**src/rtl/note_sprite_drawer.sv**
```systemverilog
// Falling 64x64 note sprite for one lane: frame-stepped position, sprite RAM
// addressing, and a two-clock pixel pipeline aligned to the scan position.
//
// state | meaning
// IDLE  | no note on screen, waiting for spawn
// FALL  | note moves down speed_reg rows per frame until hit or miss
// HIT   | note frozen and drawn inverted for HIT_FRAMES frames
module note_sprite_drawer #(
  parameter logic [9:0]  LANE_X     = 10'd160,
  parameter logic [9:0]  MISS_Y     = 10'd440,
  parameter logic [23:0] KEY_RGB    = 24'hFF00FF,
  parameter logic [3:0]  HIT_FRAMES = 4'd8
) (
  input  logic        Clk,
  input  logic        Reset,
  input  logic        frame_clk,
  input  logic [9:0]  DrawX,
  input  logic [9:0]  DrawY,
  input  logic        spawn,
  input  logic [3:0]  speed,
  input  logic        hit,
  input  logic [23:0] rom_data,
  output logic [12:0] read_address,
  output logic        pixel_on,
  output logic [23:0] pixel_rgb,
  output logic        active,
  output logic [9:0]  note_y,
  output logic        missed
);

  typedef enum logic [1:0] {
    IDLE = 2'd0,
    FALL = 2'd1,
    HIT  = 2'd2
  } state_t;

  localparam logic [10:0] X_HI = {1'b0, LANE_X} + 11'd63;

  state_t      state, state_n;
  logic [9:0]  note_y_n;
  logic [3:0]  speed_reg, speed_n;
  logic [3:0]  flash_cnt, flash_n;
  logic        missed_n;
  logic        frame_q;
  logic        frame_edge;
  logic [10:0] y_sum;
  logic [10:0] y_hi;
  logic        inbox;
  logic [5:0]  dx, dy;
  logic        inbox_d1, flash_d1, inbox_d2, flash_d2;

  assign frame_edge = frame_clk && !frame_q;
  assign y_sum      = {1'b0, note_y} + {7'd0, speed_reg};
  assign y_hi       = {1'b0, note_y} + 11'd63;

  always_comb begin
    state_n  = state;
    note_y_n = note_y;
    speed_n  = speed_reg;
    flash_n  = flash_cnt;
    missed_n = 1'b0;
    case (state)
      IDLE: begin
        if (spawn) begin
          state_n  = FALL;
          note_y_n = 10'd0;
          speed_n  = (speed == 4'd0) ? 4'd1 : speed;
        end
      end
      FALL: begin
        // A hit freezes the note even when a frame edge lands in the same cycle.
        if (hit) begin
          state_n = HIT;
          flash_n = HIT_FRAMES;
        end else if (frame_edge) begin
          if (y_sum >= {1'b0, MISS_Y}) begin
            state_n  = IDLE;
            note_y_n = 10'd0;
            missed_n = 1'b1;
          end else begin
            note_y_n = y_sum[9:0];
          end
        end
      end
      HIT: begin
        if (frame_edge) begin
          flash_n = flash_cnt - 4'd1;
          if (flash_cnt == 4'd1) begin
            state_n  = IDLE;
            note_y_n = 10'd0;
          end
        end
      end
      default: begin
        state_n  = IDLE;
        note_y_n = 10'd0;
      end
    endcase
  end

  // Low six bits of the offsets suffice: the box is exactly 64 wide and tall.
  assign dx = DrawX[5:0] - LANE_X[5:0];
  assign dy = DrawY[5:0] - note_y[5:0];

  assign inbox = (state != IDLE) &&
                 (DrawX >= LANE_X) && ({1'b0, DrawX} <= X_HI) &&
                 (DrawY >= note_y) && ({1'b0, DrawY} <= y_hi);

  always_ff @(posedge Clk) begin
    if (Reset) begin
      state        <= IDLE;
      note_y       <= 10'd0;
      speed_reg    <= 4'd1;
      flash_cnt    <= 4'd0;
      missed       <= 1'b0;
      frame_q      <= 1'b0;
      read_address <= 13'd0;
      inbox_d1     <= 1'b0;
      flash_d1     <= 1'b0;
      inbox_d2     <= 1'b0;
      flash_d2     <= 1'b0;
    end else begin
      state        <= state_n;
      note_y       <= note_y_n;
      speed_reg    <= speed_n;
      flash_cnt    <= flash_n;
      missed       <= missed_n;
      frame_q      <= frame_clk;
      read_address <= inbox ? {1'b0, dy, dx} : 13'd0;
      inbox_d1     <= inbox;
      flash_d1     <= (state == HIT);
      inbox_d2     <= inbox_d1;
      flash_d2     <= flash_d1;
    end
  end

  assign active    = (state == FALL) || (state == HIT);
  assign pixel_on  = inbox_d2 && (rom_data != KEY_RGB);
  assign pixel_rgb = pixel_on ? (flash_d2 ? ~rom_data : rom_data) : 24'h0;

endmodule
```
**config.mk**
```make
export PLATFORM = ihp-sg13g2
export DESIGN_NAME = note_sprite_drawer
export DESIGN_NICKNAME = d
export VERILOG_FILES = /design/src/rtl/note_sprite_drawer.sv
export SDC_FILE = /design/constraint.sdc
export NUM_CORES = 1
export LEC_CHECK = 0
export BUFFER_PORTS_ARGS = -buffer_cell sg13g2_buf_2
export CAP_MARGIN = 20
export CORE_AREA = 17 17 110 136
export CTS_BUF_LIST = sg13g2_buf_8
export DETAILED_ROUTE_END_ITERATION = 6
export DIE_AREA = 0 0 127 153
export PLACE_DENSITY = 0.8
export SLEW_MARGIN = 40
export SYNTH_ARGS = -nofsm -noshare
export SYNTH_HDL_FRONTEND = slang
export SYNTH_SLANG_ARGS = --single-unit
export TNS_END_PERCENT = 100
```
**constraint.sdc**
```tcl
create_clock -name Clk -period 1.66 [get_ports Clk]
set_clock_uncertainty 0.15 [all_clocks]
set_input_delay 0.332 -clock Clk [delete_from_list [all_inputs] [get_ports Clk]]
set_output_delay 0.332 -clock Clk [all_outputs]
set_load 0.01 [all_outputs]
```
# Yosys cells after proc, flatten, opt, wreduce, memory -nomap -nowiden
# Index checks and enable logic that the tools add are counted.
# Widths: inputs -> output; s select.
dict set report totals {
  elab_cells 77
  register_bits 39
  out_inout_bits 50
  inputBits 53
}
dict set report classes {
  n_lt_le_gt_ge 5
  n_bitwise 4
  n_reduce_logical 18
  addsub 5
  eq_ne 12
  mux 21
}
# op count
set ops {}
lappend ops {{$mux 10} 6}
lappend ops {{$mux 24} 2}
lappend ops {{$pmux 10 s3} 1}
lappend ops {{$ne 24x24->1 const B} 1}
lappend ops {{$not 24->24} 1}
lappend ops {{$mux 2} 6}
lappend ops {{$mux 4} 3}
lappend ops {{$ne 2x2->1 const B} 6}
lappend ops {{$add 10x4->11} 1}
lappend ops {{$add 10x6->11 const B} 1}
lappend ops {{$ge 11x9->1 const B} 1}
lappend ops {{$le 10x11->1} 1}
lappend ops {{$ge 10x10->1} 1}
lappend ops {{$ge 10x8->1 const B} 1}
lappend ops {{$le 10x8->1 const B} 1}
lappend ops {{$reduce_and 5->1} 2}
lappend ops {{$pmux 4 s2} 1}
lappend ops {{$logic_and 1x1->1} 6}
lappend ops {{$ne 3x3->1 const B} 2}
lappend ops {{$pmux 2 s3} 1}
lappend ops {{$sub 6x6->6} 1}
lappend ops {{$sub 6x6->6 const B} 1}
lappend ops {{$eq 4x1->1 const B} 1}
lappend ops {{$logic_not 4->1} 1}
lappend ops {{13 further kinds} 16}

# Logic depth before layout (Yosys ltp)
# Gate-level depths: netlist of run 1.
dict set report logic_depth {
  ltp_word 7
  depth_mapped 9
  depth_no_buf 7
}

# Worst setup path after synthesis of run 1
# No wires, ideal clock.
dict set report synth_timing {
  kind {input port to output port}
  start {input rom_data[12]}
  end {output pixel_rgb[10]}
  cell_stages 7
  t_arrival_ps 1215
  slack_ps -37
  t_required_ps 1178
  path_buffers 2
  path_cell_list {nor4_1 > nand4_1 > or3_1 > o21ai_1 > buf_1 > buf_1 > nor2_1}
}
dict set report synth_between {
  elab_chain_len 3
}
# item line
set synth_lines {}
lappend synth_lines {{from (decl)} 22} ;# input logic [23:0] rom_data,
lappend synth_lines {{$ne 24x24->1} 138} ;# assign pixel_on = inbox_d2 && (rom_data != KEY_RGB);
lappend synth_lines {{$logic_and 1x1->1} 138}
lappend synth_lines {{$mux 24} 139} ;# assign pixel_rgb = pixel_on ? (flash_d2 ? ~rom_data : rom_data) : 24'h0;
lappend synth_lines {{to (decl)} 25} ;# output logic [23:0] pixel_rgb,
# No other way between the ends.

# Worst setup path in the final report of run 1
dict set report layout_timing {
  start {input rom_data[2]}
  end {output pixel_rgb[23]}
}
# Same word-level chain as after synthesis.

==> qor.csv, run 1 <==
metric,value,unit
slew_headroom,91.3,%
die-area,19400,sq um
wl_metal3,4210,um
drc_errors,0,
place_area,6500,sq um
layout_commonest_cell,buf_2,
powerDensity,310,nW/um^2
drt-total-wl,12300,um
critPathArrivalTime,1.28,ns
post-route-util,67.4,%
clk_latency,0.17,ns
clock_sink_count,37,
multi_input_area,3080,sq um
die_w,127,um
drt_iter0_markers,160,
tap_cells,0,
drt_first_pass_iters,4,
yosys_warnings,1,
cts_tree,built,
grt_pass1_vias,3001,
synth_area,5130,sq um
max_stage_delay,0.15,ns
fin_area,7080,sq um
ant_nets,0,
cts_root_buffer,buf_8,
hold_depth,1,
wl_per_cell,21.3,um
wl_metal4,441,um
row_count,30,
finalMaxSlewViolations,0,
grt_max_degree,9,
hold_violations,0,
detailed_place_hpwl,9650,um
dpl.cell_count,547,
hold_ws,0.102,ns
critical_path_class,in -> out,
r2r_cells,10,
drive_gt1_share,28.6,%
failed_checks,setup timing,
yosysUniqueCellTypes,36,
nets,622,
antennaDiodeCount,0,
leakage,0.255,uW
drv_cap,0,
critPathRequiredTime,1.18,ns
fmax,566,MHz
htree_num_levels,3,
hp-class,reg -> reg,
ff_latch_area,1820,sq um
routedLengthmetal2,7580,um
gr-usage-all-layers,8.58,%
num_vias,3074,
area_delta_synth_final,38.0,%
ys_ff_latch,37,
clkTransAtPathRegs,0.03,ns
largest_reg_flops,12,
path_max_fanout,8,
tightest_slew,0.218,ns
finalSetupViolations,25,
peakVddDrop,4.50,mV
vias_per_cell,5.36,
synthCells,382,
path_buf_inv,5,
r2r_setup_slack,0.01,ns
rsz0062_at_grt,yes,
start_kind,input pin,
crit_family,simple AND/OR/NAND/NOR gates,
grt_pass1_wl,18800,um
avgSynthCellArea,13.4,sq um
dpl_worst_slack,-0.176,ns
fin_ws,-0.107,ns
timing.final.crit_share,106,%
fin_cells,574,
cts_buffer_depth,2,
final_cell_mix,"buf_2 (101), buf_1 (48), tiehi (37)",
fin_crit,1.77,ns
worstPathCellList,buf_16 -> inv_8 -> nor4_2 -> nand4_1 -> or3_1 -> o21ai_1 -> buf_4 -> buf_8 -> nor2_2 -> buf_2,
maxUsedRoutingLayer,Metal5,
io_pins,103,
grt_overflow_total,0,
status,finished with violations,
yosysSeqAreaShare,35.3,%
antenna_found_initial,0,
crit_slowest_cell,or3_1,
fillers,549,
die_h,153,um
cp-end-kind,output pin,
start_util,48.8,%
finalWeightedCongestion,0.522,
hold_buffers,0,
core_area,10500,sq um
drv_fanout,0,
top_regs,"read_address (12), note_y (9)",
top_register,read_address,
cp_num_cells,10,
io_buffers,100,
cts_buffers,9,
## Yosys cell counts, drive strengths merged
| library cell | count | area (sq um) |
|---|---|---|
| dfrbpq | 37 | 1810 |
| nor2 | 56 | 406 |
| nand3b | 3 | 38.1 |
| or3 | 4 | 52.6 |
| nand4 | 8 | 87.1 |
| or4 | 3 | 45.4 |
| nand2b | 16 | 151 |
| nor4 | 9 | 120 |
| tielo | 1 | 7.26 |
| buf | 20 | 227 |
| a221oi | 4 | 58.1 |
| nor2b | 15 | 136 |
| nor3 | 22 | 200 |
| nand3 | 7 | 63.5 |
| and2 | 9 | 81.6 |
| o21ai | 25 | 227 |
| xnor2 | 34 | 494 |
| a22oi | 4 | 43.4 |
| or2 | 5 | 45.4 |
| and3 | 1 | 12.7 |
| a21o | 5 | 63.5 |
| inv | 25 | 138 |
| xor2 | 6 | 87.1 |
| a21oi | 34 | 314 |
| nand2 | 27 | 196 |
| tiehi | 1 | 7.26 |
| mux2 | 1 | 18.1 |
## per-stage QoR
| stage | setup TNS, ns | power, uW |
|---|---|---|
| floorplan | -0.734 | 1420 |
| global placement | -3.62 | 1510 |
| finish | -1.91 | 2190 |
| global route | -4.00 | 2290 |
| CTS | -1.34 | 2200 |
| detailed placement | -4.21 | 1520 |
## cell families (layout without fill, tap and decap cells)
group           Yosys count  after routing  share of synthesized area [%]
other cells               2             39                          0.283
flops                    37             37                           35.3
compound gates           72             72                           13.8
xor+xnor                 40             40                           11.3
buf+inv                  45            200                           7.11
mux                       1              1                          0.354
simple gates            185            185                           31.9
## routing by layer
layer	global-route usage, %	vias to the layer above
Metal5	0	-
Metal4	0.284	2
Metal3	10.9	76
Metal1	-	1646
Metal2	24.7	1350
## cell type report
class / instances / share of cell area, %
flip-flops and latches: 37 / 25.7
multi-input cells: 298 / 43.5
clock buffers: 9 / 3.00
repair buffers: 159 / 21.1
tie cells: 39 / 4.00
inverters: 25 / 2.20
clock inverters: 7 / 0.538
## repair_timing
| item | in CTS | in global routing |
|---|---|---|
| endpoints found under the setup margin | 30 | 41 |
| endpoints found under the hold margin | 0 | 0 |
| pin swaps | 20 | 13 |
| setup buffers | 4 | 8 |
| cloned | 0 | 0 |
| gates resized for setup | 23 | 23 |
## power breakdown
part           internal (uW)  switching, uW  total [uW]
Sequential              1230           15.8        1250
Combinational            129            148         278
Clock                    410            255         665
Total                   1770            419        2190
## worst paths after layout
check,from,end
worst min-delay path,flash_d1$_SDFF_PP0_,flash_d2$_SDFF_PP0_
worst max-delay path,rom_data[2],pixel_rgb[23]
worst min register to register,flash_d1$_SDFF_PP0_,flash_d2$_SDFF_PP0_
worst max register to register,note_y[2]$_SDFFE_PP0P_,read_address[6]$_SDFF_PP0_
No activity file was read; power rests on OpenSTA's default activity.
==> run 2: changes to the inputs <==
- GPL_TIMING_DRIVEN: unset -> 0
==> qor.csv, run 2 (synthesis results as in run 1) <==
metric,value,unit
status,finished with violations,
failed_checks,setup timing,
cp-end-kind,output pin,
finalSetupViolations,36,
hold_buffers,0,
hold_ws,0.107,ns
r2r_setup_slack,-0.08,ns
crit_family,buffers and inverters,
die_h,153,um
core_area,10500,sq um
clock_sink_count,37,
drt_first_pass_iters,4,
rr_endpoint,read_address[1]$_SDFF_PP0_,
worstReg2RegStart,note_y[3]$_SDFFE_PP0P_,
finalWeightedCongestion,0.528,
crit_slowest_cell,or3_1,
drv_fanout,0,
critical_path_class,in -> out,
fin_area,7300,sq um
cp_num_cells,11,
grt_max_degree,9,
io_pins,103,
final_cell_mix,"buf_2 (109), tiehi (37), buf_1 (35)",
peakVddDrop,4.32,mV
rsz0062_at_grt,yes,
fin_crit,1.79,ns
dpl_worst_slack,-0.575,ns
critPathRequiredTime,1.18,ns
pwr-share-clk,30.5,%
seq_power_share,56.9,%
drt-total-wl,12800,um
finalMaxSlewViolations,0,
cts_tree,built,
leakage,0.253,uW
die_w,127,um
clkTransAtPathRegs,0.03,ns
worstPathCellList,buf_16 -> inv_8 -> nor4_2 -> nand4_1 -> or3_1 -> o21ai_1 -> buf_2 -> buf_8 -> buf_16 -> nor2_1 -> buf_2,
min_from,flash_d1$_SDFF_PP0_,
tightest_slew,0.288,ns
drt_iter0_markers,216,
top_register,read_address,
vias_per_cell,5.46,
largest_reg_flops,12,
power_switching,422,uW
die-area,19400,sq um
fin_ws,-0.127,ns
powerDensity,301,nW/um^2
fin_cells,576,
p_int,1780,uW
cts_buffers,9,
hold_violations,0,
grt_pass1_wl,19900,um
critPathArrivalTime,1.30,ns
antenna_found_initial,0,
start_util,48.8,%
htree_num_levels,3,
gr-usage-all-layers,9.18,%
p_comb_share,12.7,%
row_count,30,
cts_root_buffer,buf_8,
r2r_cells,12,
tap_cells,0,
fmax,560,MHz
p_sw_share,19.2,%
layout_commonest_cell,buf_2,
start_kind,input pin,
wl_per_cell,22.2,um
place_area,6410,sq um
dpl.cell_count,533,
worstHoldEndpoint,flash_d2$_SDFF_PP0_,
ant_nets,0,
io_buffers,99,
nets,624,
drc_errors,0,
drv_cap,0,
detailed_place_hpwl,9810,um
slew_headroom,88.5,%
cts_buffer_depth,2,
hp-class,reg -> reg,
timing.final.crit_share,108,%
setup_tns,-3.25,ns
max_stage_delay,0.15,ns
antennaDiodeCount,0,
grt_overflow_total,0,
drive_gt1_share,32.5,%
fillers,512,
num_vias,3146,
grt_pass1_vias,2998,
path_max_fanout,8,
top_regs,"read_address (12), note_y (9)",
hold_depth,1,
clk_latency,0.17,ns
area_delta_synth_final,42.4,%
path_buf_inv,6,
## run 2: cell count changes in the layout (fill, tap and decap cells not counted), sizes merged
cell,delta
buf,+2
## run 2: how the worst max path moves through the flow
stage | start | to | slack (ns)
after CTS | rom_data[2] | pixel_rgb[20] | -0.11
final | rom_data[2] | pixel_rgb[17] | -0.13
after global routing | rom_data[2] | pixel_rgb[8] | -0.20
after floorplan | rom_data[12] | pixel_rgb[10] | -0.04
after detailed placement | note_y[3]$_SDFFE_PP0P_ | read_address[1]$_SDFF_PP0_ | -0.57
after global placement | rom_data[12] | pixel_rgb[20] | -0.33
## run 2: metal layers
layer   routed length [um]  global-route usage, %  part of all wire [%]
Metal5                   0                      0                     0
Metal2                7430                   26.4                    58
Metal3                4520                   11.6                    35
Metal4                 822                  0.236                   6.4
## run 2: stage by stage
step,util (%),total power (uW)
global placement,60.0,1500
CTS,68.2,2210
floorplan,-,1420
global route,69.5,2290
finish,69.5,2200
detailed placement,61.0,1510
## run 2: power groups by stage
stage | logic [uW] | registers (uW) | clock network, uW
after floorplan | 160 | 1260 | 0
after global placement | 240 | 1260 | 0
after detailed placement | 251 | 1260 | 0
after CTS | 269 | 1250 | 690
after global routing | 309 | 1250 | 726
final | 279 | 1250 | 670
## run 2: layout make-up
cell class / count / area [sq um] / area share, %
Clock buffer: 9 / 212 / 2.91
Sequential cell: 37 / 1820 / 24.9
Buffer: 17 / 207 / 2.83
Multi-Input combinational cell: 298 / 3110 / 42.5
Inverter: 25 / 160 / 2.19
Tie cell: 39 / 283 / 3.87
Timing Repair Buffer: 144 / 1480 / 20.2
Clock inverter: 7 / 38.1 / 0.522
## run 2: timing repair
item	in CTS	in global routing
setup endpoints to repair	45	47
resized for setup	68	19
pin swaps	32	12
setup buffers	21	9
==> run 3: changes to the inputs <==
--- a/config.mk
+++ b/config.mk
@@ -8,10 +8,10 @@
 export BUFFER_PORTS_ARGS = -buffer_cell sg13g2_buf_2
 export CAP_MARGIN = 20
-export CORE_AREA = 17 17 110 136
+export CORE_AREA = 17 17 106 130
 export CTS_BUF_LIST = sg13g2_buf_8
 export DETAILED_ROUTE_END_ITERATION = 6
-export DIE_AREA = 0 0 127 153
+export DIE_AREA = 0 0 123 147
 export GPL_TIMING_DRIVEN = 0
-export PLACE_DENSITY = 0.8
+export PLACE_DENSITY = 0.83
 export SLEW_MARGIN = 40
 export SYNTH_ARGS = -nofsm -noshare
==> constraint.sdc (replaced) <==
create_clock -name Clk -period 1.7 [get_ports Clk]
set_clock_uncertainty 0.15 [all_clocks]
set_input_delay 0.34 -clock Clk [delete_from_list [all_inputs] [get_ports Clk]]
set_output_delay 0.34 -clock Clk [all_outputs]
set_load 0.005 [all_outputs]
==> qor.csv, run 3 (synthesis results as in run 1) <==
metric,value,unit
status,finished with violations,
failed_checks,setup timing,
critPathArrivalTime,1.34,ns
hp-class,reg -> reg,
critical_path_class,in -> out,
fin_crit,1.83,ns
hold_buffers,0,
cts_tree,built,
hold_violations,0,
grt_max_degree,9,
powerDensity,292,nW/um^2
die-area,18100,sq um
layout_commonest_cell,buf_2,
start_util,53.0,%
finalMaxSlewViolations,0,
detailed_place_hpwl,9440,um
drt_iter0_markers,267,
finalSetupViolations,35,
clk_latency,0.17,ns
path_max_fanout,8,
grt_pass1_wl,20300,um
hold_ws,0.108,ns
drt_first_pass_iters,4,
top_register,read_address,
top_regs,"read_address (12), note_y (9)",
wl_per_cell,24.2,um
leakage,0.205,uW
row_count,29,
area_delta_synth_final,43.7,%
ant_nets,0,
fin_area,7370,sq um
vias_per_cell,5.73,
critPathRequiredTime,1.21,ns
nets,622,
finalWeightedCongestion,0.539,
htree_num_levels,3,
final_cell_mix,"buf_2 (107), tiehi (37), buf_1 (34), xnor2_1 (34), dfrbpq_1 (34)",
gr-usage-all-layers,10.1,%
antennaDiodeCount,0,
clkTransAtPathRegs,0.03,ns
start_kind,input pin,
fmax,547,MHz
rsz0062_at_grt,yes,
drv_fanout,0,
drv_cap,0,
die_w,123,um
timing.final.crit_share,107,%
cp-end-kind,output pin,
cts_buffers,9,
clock_sink_count,37,
dpl_worst_slack,-0.586,ns
drt-total-wl,13800,um
grt_overflow_total,0,
io_buffers,99,
peakVddDrop,4.47,mV
num_vias,3266,
tightest_slew,0.304,ns
antenna_found_initial,0,
grt_pass1_vias,3015,
cts_buffer_depth,2,
cts_root_buffer,buf_8,
die_h,147,um
place_area,6410,sq um
core_area,9680,sq um
slew_headroom,87.9,%
drc_errors,0,
fin_ws,-0.127,ns
io_pins,103,
drive_gt1_share,33.3,%
largest_reg_flops,12,
tap_cells,0,
run 3: worst paths after layout:
path                           from                    endpoint  slack, ns  depth (start not counted)
max reg2reg  note_y[5]$_SDFFE_PP0P_  read_address[2]$_SDFF_PP0_      -0.04                         11
min reg2reg     flash_d1$_SDFF_PP0_         flash_d2$_SDFF_PP0_       0.11                          1
max                     rom_data[2]               pixel_rgb[12]      -0.13                         11
min             flash_d1$_SDFF_PP0_         flash_d2$_SDFF_PP0_       0.11                          1
run 3: worst max-delay path, cell delays in order:
cell and delay [ns]:
buf_16 0.05, inv_8 0.02, nor4_2 0.13, nand4_1 0.13, or3_1 0.16, o21ai_1 0.09, buf_2 0.13, buf_8 0.09
buf_16 0.07, nor2_2 0.03, buf_2 0.09
run 3: timing repair:
action | in CTS | in global routing
gates resized for setup | 69 | 24
setup buffers | 15 | 12
endpoints found under the hold margin | 0 | 0
setup endpoints to repair | 44 | 46
pin swaps | 29 | 13
run 3: final cells by class:
| type | instances | area (sq um) |
|---|---|---|
| Multi-Input combinational cell | 298 | 3140 |
| Fill cell | 412 | 2310 |
| Sequential cell | 37 | 1820 |
| Timing Repair Buffer | 141 | 1520 |
| Tie cell | 39 | 283 |
| Buffer | 18 | 214 |
| Clock buffer | 9 | 212 |
| Inverter | 25 | 171 |
| Clock inverter | 3 | 16.3 |
run 3: metal layers:
layer | global-route usage (%) | up-vias | routed length, um
Metal1 | - | 1645 | -
Metal2 | 29.6 | 1426 | 7780
Metal3 | 12.5 | 191 | 4770
Metal4 | 0.733 | 4 | 1210
Metal5 | 0 | - | 17
run 3: power by group:
group          internal, uW  switching [uW]
sequential             1210            15.2
combinational           138             153
clock                   393             246
total                  1740             413
run 3: metrics by stage:
stage	TNS, ns	power (uW)	util [%]	cells
after CTS	-2.71	2140	73.8	558
after global routing	-4.82	2230	76.2	570
after detailed placement	-15.11	1470	66.2	533
after global placement	-9.17	1460	65.0	518
final	-2.93	2150	76.2	570
after floorplan	0	1380	-	419
